`src/rtl/dpsk_mod_gen.sv`:
```
// Differential PSK modulator core: internal PRBS or external handshaked bit source,
// DBPSK/DQPSK differential phase encoding, phase held for SPS clocks per symbol.
module dpsk_mod_gen #(
  parameter int                LFSR_W = 7,
  parameter logic [LFSR_W-1:0] TAPS   = 7'h60,
  parameter logic [LFSR_W-1:0] SEED   = 7'h01,
  parameter int                SPS    = 4,
  parameter int                MODE   = 0
) (
  input  logic              clk,
  input  logic              rst,
  input  logic              load,
  input  logic [LFSR_W-1:0] seed_in,
  input  logic              src_sel,
  input  logic              enable,
  input  logic [1:0]        ext_data,
  input  logic              ext_valid,
  output logic              ext_ready,
  output logic [1:0]        phase_out,
  output logic              xor_result,
  output logic              sym_strobe,
  output logic              busy,
  output logic              underrun
);

  localparam bit                QPSK       = (MODE != 0);
  localparam int                CNT_W      = (SPS > 1) ? $clog2(SPS) : 1;
  localparam logic [CNT_W-1:0]  CNT_RELOAD = CNT_W'(SPS - 1);
  localparam logic [CNT_W-1:0]  CNT_ONE    = CNT_W'(1);

  typedef enum logic {
    IDLE = 1'b0,
    RUN  = 1'b1
  } state_t;

  state_t state, state_next;

  logic [LFSR_W-1:0] lfsr_p0;
  logic [CNT_W-1:0]  cnt_p0;
  logic              src_sel_p0;

  logic              boundary;
  logic              sym_fire;
  logic [LFSR_W-1:0] lfsr_s1;
  logic [LFSR_W-1:0] lfsr_s2;
  logic [LFSR_W-1:0] lfsr_adv;
  logic [1:0]        int_bits;
  logic [1:0]        ext_bits;
  logic [1:0]        sym_bits;

  function automatic logic [LFSR_W-1:0] lfsr_next(input logic [LFSR_W-1:0] s);
    return {s[LFSR_W-2:0], ^(s & TAPS)};
  endfunction

  // Differential increment in quarter turns; DQPSK uses Gray order so adjacent
  // phases differ in one bit.
  function automatic logic [1:0] phase_inc(input logic [1:0] bits);
    if (!QPSK) begin
      return bits[0] ? 2'd2 : 2'd0;
    end
    case (bits)
      2'b00:   return 2'd0;
      2'b01:   return 2'd1;
      2'b11:   return 2'd2;
      default: return 2'd3;
    endcase
  endfunction

  function automatic logic [LFSR_W-1:0] load_seed(input logic [LFSR_W-1:0] s);
    return (s == '0) ? SEED : s;
  endfunction

  // DQPSK consumes two LFSR steps in one cycle: b1 from the first, b0 from the second.
  always_comb begin
    lfsr_s1  = lfsr_next(lfsr_p0);
    lfsr_s2  = lfsr_next(lfsr_s1);
    lfsr_adv = QPSK ? lfsr_s2 : lfsr_s1;
    int_bits = QPSK ? {lfsr_p0[LFSR_W-1], lfsr_s1[LFSR_W-1]} : {1'b0, lfsr_p0[LFSR_W-1]};
    ext_bits = QPSK ? ext_data : {1'b0, ext_data[0]};
    sym_bits = src_sel_p0 ? ext_bits : int_bits;
  end

  always_ff @(posedge clk) begin
    if (!rst) begin
      state <= IDLE;
    end else begin
      state <= state_next;
    end
  end

  always_comb begin
    state_next = state;
    boundary   = 1'b0;
    case (state)
      IDLE: begin
        if (load) begin
          state_next = RUN;
        end
      end
      RUN: begin
        state_next = RUN;
        boundary   = enable && (cnt_p0 == '0);
      end
      default: state_next = IDLE;
    endcase
    ext_ready = boundary && src_sel_p0;
    sym_fire  = boundary && (!src_sel_p0 || ext_valid);
  end

  // ---- symbol stage: load has priority over enable and any boundary ----
  always_ff @(posedge clk) begin
    if (!rst) begin
      lfsr_p0    <= SEED;
      cnt_p0     <= '0;
      src_sel_p0 <= 1'b0;
      phase_out  <= 2'd0;
      sym_strobe <= 1'b0;
      underrun   <= 1'b0;
    end else if (load) begin
      lfsr_p0    <= load_seed(seed_in);
      cnt_p0     <= '0;
      src_sel_p0 <= src_sel;
      phase_out  <= 2'd0;
      sym_strobe <= 1'b0;
      underrun   <= 1'b0;
    end else if (boundary) begin
      cnt_p0 <= CNT_RELOAD;
      if (sym_fire) begin
        phase_out  <= phase_out + phase_inc(sym_bits);
        sym_strobe <= 1'b1;
        if (!src_sel_p0) begin
          lfsr_p0 <= lfsr_adv;
        end
      end else begin
        // Starved external slot: hold phase, flag it, keep symbol timing.
        sym_strobe <= 1'b0;
        underrun   <= 1'b1;
      end
    end else begin
      sym_strobe <= 1'b0;
      if (state == RUN && enable) begin
        cnt_p0 <= cnt_p0 - CNT_ONE;
      end
    end
  end

  assign xor_result = phase_out[1];
  assign busy       = (state == RUN);

endmodule

```
`config.mk`:
```
export PLATFORM = ihp-sg13g2
export DESIGN_NAME = dpsk_mod_gen
export DESIGN_NICKNAME = d
export VERILOG_FILES = /design/src/rtl/dpsk_mod_gen.sv
export SDC_FILE = /design/constraint.sdc
export NUM_CORES = 1
export LEC_CHECK = 0
export BUFFER_PORTS_ARGS = -buffer_cell sg13g2_buf_2
export CORE_AREA = 35 35 98 101
export CTS_CLUSTER_SIZE = 4
export DETAILED_ROUTE_END_ITERATION = 10
export DIE_AREA = 0 0 133 136
export PLACE_DENSITY = 0.6
export SLEW_MARGIN = 20
export SYNTH_ARGS = -nofsm -noshare
export SYNTH_HDL_FRONTEND = slang
export SYNTH_SLANG_ARGS = --single-unit
export TNS_END_PERCENT = 30
```
`constraint.sdc`:
```
create_clock -name clk -period 2.7 [get_ports clk]
set_clock_uncertainty 0.1 [all_clocks]
set_input_delay 0.135 -clock clk [delete_from_list [all_inputs] [get_ports clk]]
set_output_delay 0.135 -clock clk [all_outputs]
set_load 0.1 [all_outputs]
```
==> run metrics, run 1 <==
area share of the largest cell type after synthesis=49.22%; num ports=22; Synth Register Bits=14; Taps Inserted=0; Critical Setup Path Class=reg2reg; Global Route Usage Sum=under 10%; gate count of the mapped netlist=a little over 80; Worst slew margin=approximately nine tenths; Die Ht=136 microns; Hold Path Class=in2reg; iteration count of the initial detailed-routing pass=3; top cells by area, synth=sg13g2_dfrbpq_1, sg13g2_a21oi_2, sg13g2_o21ai_1, sg13g2_nand2b_1, sg13g2_nand2_1; Cell Area, Synth=between 1000 and 1500 sq um; post-detailed-route count of antenna-violating nets=0; fraction of the yosys area taken by sequential cells=49.22%; ant diodes=0; Post-route DRC=0; number of cells upsized or downsized after cts=0; final weighted congestion of routability-driven global placement=0.4831; xor/xnor cell area share of the yosys netlist=approximately 2.1%; Detail Placement HPWL=2267 microns; biggest area consumer among synthesized cells=sg13g2_dfrbpq_1; clock transition at the register clock pins on the worst setup and hold paths after CTS=0.08 ns; via count of the routed design=around 600; number of buffers inserted by port buffering=19; number of antenna violations at the first check in global routing=0; die outline width=133 microns; critical path launch point type=flip-flop; area added between synthesis and finish=18.23%; share of synthesized cell area in and, or, nand and nor gates=17.45%; top achievable clock speed=0.7168 GHz; number of rows in the core area=16; utilization of the core after routing=43.32%; count of final max-slew check failures=0; Final setup violation count=0; total number of nets in the final design=about 130; Worst Path Arrival=approximately 1.4 ns; share of layout cells above drive strength 1=between 30% and 40%; warning count from the yosys run=1; total negative setup slack=0 ns; effective utilization at floorplan=around 37%; Avg Inst Size Synth=roughly 17 sq um; main combinational cell family by area after synthesis=compound AO/OA/AOI/OAI gates; source-to-sink clock delay at the later pin of the worst-skew pair=around 0.17 ns; number of buffers created by CTS=3; area enclosed by the die boundary=around 18000 sq um; GRT Metal2 Usage=~5.3%; cts hold-fix bufs=0; filler instances=between 200 and 300; largest net degree at the start of global routing=9; number of global-route vias before repair=about 650; first-iteration detailed-routing DRC count=19; DR vias/cell=between 5 and 6; routing usage on Metal4=0%; status=finished clean; slew at the pin closest to its max-slew limit=~0.29 ns; clock tree from TritonCTS=done; wire length of the first global-routing pass=between 4000 and 5000 microns; depth of the worst register-to-register path=5; count of maximum capacitance violations=0; number of H-tree levels=1; data required time at the worst endpoint=around 2.7 ns; peak supply drop=0.7637 mV; number of max-fanout violations in the final report=0; number of setup buffers added after CTS=0; shortest period the worst path allows=1.395 ns; synth unique cells=25; most congested layer reported by global routing=Metal2; part of the cycle the worst path needs=about half; Longest Clk Path Bufs=2; global routing usage on Metal3=3.361%; static leakage=around 140 nW; DR WL/cell=approximately 24 microns; hold path depth=3; proportion of synthesized area in mux cells=under 10%; CTS root buffer=sg13g2_buf_2; crit-path max FO=8; Final Hold Viols=0; power density normalized to cell area=245.7 nW/um^2; Compound-Gate Fraction of Synth Area=22.40%; Core Area=3803 sq um; RSZ-0062 raised after global routing=false; kind of end point of the critical path=flip-flop; leftover overflow at the end of global routing=0; clock tree sinks=14; aggregate routed wire length=approximately 2700 microns
==> per-stage QoR <==
| step | cell area (sq um) | cells | hold WS [ns] | total power [mW] | setup WS, ns |
|---|---|---|---|---|---|
| after floorplan | 1488 | 95 | 0.1371 | 0.3360 | 1.178 |
| after CTS | 1647 | 115 | 0.01375 | 0.4092 | 1.300 |
| final | 1647 | 115 | 0.01996 | 0.4048 | 1.305 |
| after global routing | 1647 | 115 | 0.01787 | 0.4202 | 1.164 |
| after global placement | 1620 | 112 | 0.1762 | 0.3476 | 1.317 |
| after detailed placement | 1620 | 112 | 0.1730 | 0.3482 | 1.324 |
==> registers in the layout (all words and copies together), names as in the netlist <==
signal	count
underrun	1
busy	1
lfsr_p0	7
phase_out	1
cnt_p0	2
src_sel_p0	1
sym_strobe	1
==> critical path, stage by stage, from the launching register on <==
cell and delay, ns:
sg13g2_dfrbpq_1 0.23, sg13g2_nand3b_1 0.23, sg13g2_nor3_2 0.29, sg13g2_buf_1 0.25, sg13g2_and2_1 0.13, sg13g2_o21ai_1 0.06
==> report_power, final <==
part / switching [mW] / internal, mW / total [mW]
clock: 0.0397 / 0.0224 / 0.0622
combinational: 0.0315 / 0.0173 / 0.0488
sequential: 0.00560 / 0.288 / 0.294
==> kinds of logic (layout without fill, tap and decap cells) <==
| group | after synthesis | count (layout) |
|---|---|---|
| AND/OR/NAND/NOR | 27 | 27 |
| flip-flops | 14 | 14 |
| AO/OA/AOI/OAI | 26 | 26 |
| multiplexers | 1 | 1 |
| other | 2 | 15 |
| XOR/XNOR | 2 | 2 |
| buffers and inverters | 10 | 30 |
==> metal layers <==
| metal | wire [microns] | part of all wire, % |
|---|---|---|
| Metal5 | 0 | 0 |
| Metal4 | 0 | 0 |
| Metal3 | 1218 | 45 |
| Metal2 | 1506 | 55 |
==> cells in the final DEF, fill, tap and decap left out <==
master,netlist,final
sg13g2_inv_1,4,4
sg13g2_and2_1,2,2
sg13g2_nand2b_1,6,6
sg13g2_nand3b_1,1,1
sg13g2_dfrbpq_1,14,14
sg13g2_tielo,1,1
sg13g2_a21oi_1,3,3
sg13g2_nor2_1,4,4
sg13g2_nor2b_1,1,1
sg13g2_and3_1,1,1
sg13g2_tiehi,1,14
sg13g2_a21oi_2,13,13
sg13g2_nand3_1,1,1
sg13g2_nor3_2,1,1
sg13g2_o21ai_1,9,9
sg13g2_nor3_1,1,1
sg13g2_buf_1,3,4
sg13g2_buf_2,1,22
sg13g2_nor4_1,2,2
sg13g2_nand2_1,7,7
sg13g2_a221oi_1,1,1
sg13g2_mux2_1,1,1
sg13g2_xor2_1,2,2
==> cell usage after synthesis (all sizes together) <==
| library cell | number |
|---|---|
| tiehi | 1 |
| buf | 6 |
| nor3 | 2 |
| inv | 4 |
| mux2 | 1 |
| nand2 | 7 |
| and2 | 2 |
| o21ai | 9 |
| a21oi | 16 |
| xor2 | 2 |
| nand3b | 1 |
| tielo | 1 |
| nand2b | 6 |
| nor2b | 1 |
| dfrbpq | 14 |
| nand3 | 1 |
| nor2 | 4 |
| nor4 | 2 |
| a221oi | 1 |
| and3 | 1 |
==> layout make-up <==
type / instances / area, sq um / area share (%)
Clock buffer: 3 / 27.22 / 1.652
Sequential cell: 14 / 685.8 / 41.63
Timing Repair Buffer: 23 / 201.4 / 12.22
Inverter: 4 / 21.77 / 1.322
Multi-Input combinational cell: 56 / 602.4 / 36.56
Tie cell: 15 / 108.9 / 6.608
==> worst paths after layout <==
kind | slack [ns] | end | startpoint
min | 0.02 | src_sel_p0 | src_sel
max reg2reg | 1.31 | lfsr_p0[0] | busy
min reg2reg | 0.19 | underrun | underrun
max | 1.31 | lfsr_p0[0] | busy
Note: power is estimated with default switching activity, not from simulation.
==> inputs of run 2 (changes only) <==
- PLACE_DENSITY: 0.6 -> 0.62
- clock period: 2.7 -> 1.15 ns (I/O delays scaled with it)
==> run 2 against run 1 <==
  * Routed wire length is 3.0% higher
  * Clock power grew to 2.6 times the previous value
  * Final cell count grew 12%
  * Die area is the same
  * Combinational power rose to 2.9 times the previous value
  * Register-to-register slack got worse by 1.2 ns
  * Via count rose by 1.7%
  * Critical path depth did not move
  * First-iteration DRC count is 11% lower
  * Worst setup slack worse by 1.2 ns
  * Power increased by 140%
  * Count of clock-buffer cells in the layout rose by 1
==> run metrics, run 2 (same netlist as run 1, synthesis figures left out) <==
status=finished clean; GRT Metal2 Usage=~5.0%; wire length of the first global-routing pass=4370 microns; clock transition at the register clock pins on the worst setup and hold paths after CTS=about 0.080 ns; source-to-sink clock delay at the later pin of the worst-skew pair=between 0.15 and 0.2 ns; number of buffers inserted by port buffering=19; clock tree from TritonCTS=done; delay of the slowest cell on the worst path=0.22 ns; WL Metal2=approximately 1400 microns; first-iteration detailed-routing DRC count=17; kind of end point of the critical path=output port; DR vias/cell=around 4.8; largest net degree at the start of global routing=9; number of rows in the core area=16; Worst slew margin=about 90%; total number of nets in the final design=between 100 and 150; power density normalized to cell area=about 530 nW/um^2; Post-route DRC=0; number of buffers created by CTS=3; most flop-heavy register=lfsr_p0; Detail Placement HPWL=~2300 microns; shortest period the worst path allows=roughly 1.1 ns; Core Area=around 3800 sq um; iteration count of the initial detailed-routing pass=3; Die Ht=136 microns; via count of the routed design=just over 600; worst setup timing slack at the placement stage=around 0.097 ns; number of global-route vias before repair=~700; global routing usage on Metal3=3.967%; most common cell after layout, fill and taps aside=sg13g2_buf_2; die outline width=around 130 microns; CTS root buffer=sg13g2_buf_2; Global Route Usage Sum=about 2.2%; area enclosed by the die boundary=approximately 18000 sq um; post-detailed-route count of antenna-violating nets=0; share of layout cells above drive strength 1=about a third; sequence of cells on the critical path=nand3b_1, buf_4, nor2_2, and2_2, buf_4; Critical Setup Path Class=reg2out; Hold Path Class=in2reg; Metal3 WL=around 1400 microns; clock tree sinks=14; count of final max-slew check failures=0; WP buf/inv=2; Final setup violation count=0; top achievable clock speed=slightly above 0.9 GHz; most congested layer reported by global routing=Metal2; number of H-tree levels=1; data required time at the worst endpoint=slightly below 1 ns; largest registers in the final layout=lfsr_p0: 7 flops, cnt_p0: 2 flops; aggregate routed wire length=2805 microns; num ports=22; Longest Clk Path Bufs=2; crit-path max FO=4; Cell Area, Placed=1640 sq um; category of cells accounting for the largest share of critical-path delay=simple AND/OR/NAND/NOR gates; routing usage on Metal4=0%; area added between synthesis and finish=33.59%; part of the cycle the worst path needs=between 90% and 100%; critical path launch point type=flip-flop; peak supply drop=5.256 mV; ant diodes=0; filler instances=240; number of max-fanout violations in the final report=0; DR WL/cell=21.74 microns; Worst Path Arrival=just over 0.9 ns; static leakage=between 100 and 150 nW; Taps Inserted=0; slack of the critical path=roughly 0.073 ns; final total power=between 0.9 and 1 mW; Metal4 Wirelength=4 microns; cell repeated most along the worst path=sg13g2_buf_4; Post-Layout Inst Area=1862 sq um; slew at the pin closest to its max-slew limit=around 0.22 ns; effective utilization at floorplan=36.64%; number of antenna violations at the first check in global routing=0; number of flip-flops under the largest register name=7; count of maximum capacitance violations=0; final weighted congestion of routability-driven global placement=approximately 0.5; commonest cells after routing, fill and taps aside=sg13g2_buf_2, sg13g2_tiehi, sg13g2_a21oi_2, sg13g2_dfrbpq_1, sg13g2_dlygate4sd3_1; Final Hold Viols=0; RSZ-0062 raised after global routing=false; leftover overflow at the end of global routing=0; worst-path cell with the longest stage delay=sg13g2_dfrbpq_2
run 2: cell count changes in the layout (fill, tap and decap cells not counted):
cell                  delta
sg13g2_and2_1            -1
sg13g2_and2_2            +1
sg13g2_buf_1             +2
sg13g2_buf_4             +2
sg13g2_dfrbpq_1          -1
sg13g2_dfrbpq_2          +1
sg13g2_dlygate4sd3_1    +10
sg13g2_nor2_1            -1
sg13g2_nor2_2            +1
run 2: area by class of cell:
cell class	instances	area (sq um)	area share (%)
sequential	14	687.7	36.94
multi-input combinational	56	607.8	32.65
timing repair buffer	36	401.0	21.54
tie	15	108.9	5.848
clock buffer	4	34.47	1.852
inverter	4	21.77	1.170
run 2: what timing repair did:
| item | CTS | global route |
|---|---|---|
| pin swaps | 0 | 1 |
| cloned | 0 | 0 |
| hold buffers | 10 | 0 |
| endpoints found under the hold margin | 9 | 0 |
| endpoints found under the setup margin | 1 | 5 |
| resized for setup | 2 | 0 |
| setup buffers | 0 | 1 |
run 2: through the flow:
step / setup TNS (ns) / cells / utilization (%) / hold slack [ns]
CTS: 0 / 128 / 48.57 / 0.0004936
finish: 0 / 129 / 48.95 / 0.01199
detailed placement: 0 / 114 / 43.13 / 0.1353
global route: 0 / 129 / 48.95 / 0.01409
global placement: 0 / 114 / 43.13 / 0.1292
floorplan: -0.4206 / 95 / - / 0.05964
run 2: worst reg2reg max path: cells and delay by family (launching register included):
kind	cells	stage delay [ns]
AOI/OAI and AO/OA	2	0.17
buffers and inverters	2	0.26
DFF	1	0.22
and+or+nand+nor	2	0.19
run 2: report_power, final:
| group | total, mW | switching (mW) | internal, mW |
|---|---|---|---|
| registers | 0.689 | 0.0129 | 0.677 |
| logic | 0.140 | 0.0773 | 0.0625 |
| clock network | 0.161 | 0.0985 | 0.0623 |
run 2: routing by layer:
layer   up-vias  share of wire [%]
Metal1      365                  -
Metal2      246                 51
Metal3        2                 49
Metal4        0               0.14
Metal5        -                  0
run 2: path summary, 6_finish.rpt:
path / start / end / slack [ns] / cells after the start
max: busy / ext_ready / 0.07 / 5
max reg2reg: busy / lfsr_p0[3] / 0.11 / 6
min: ext_valid / underrun / 0.01 / 4
min reg2reg: underrun / underrun / 0.19 / 2
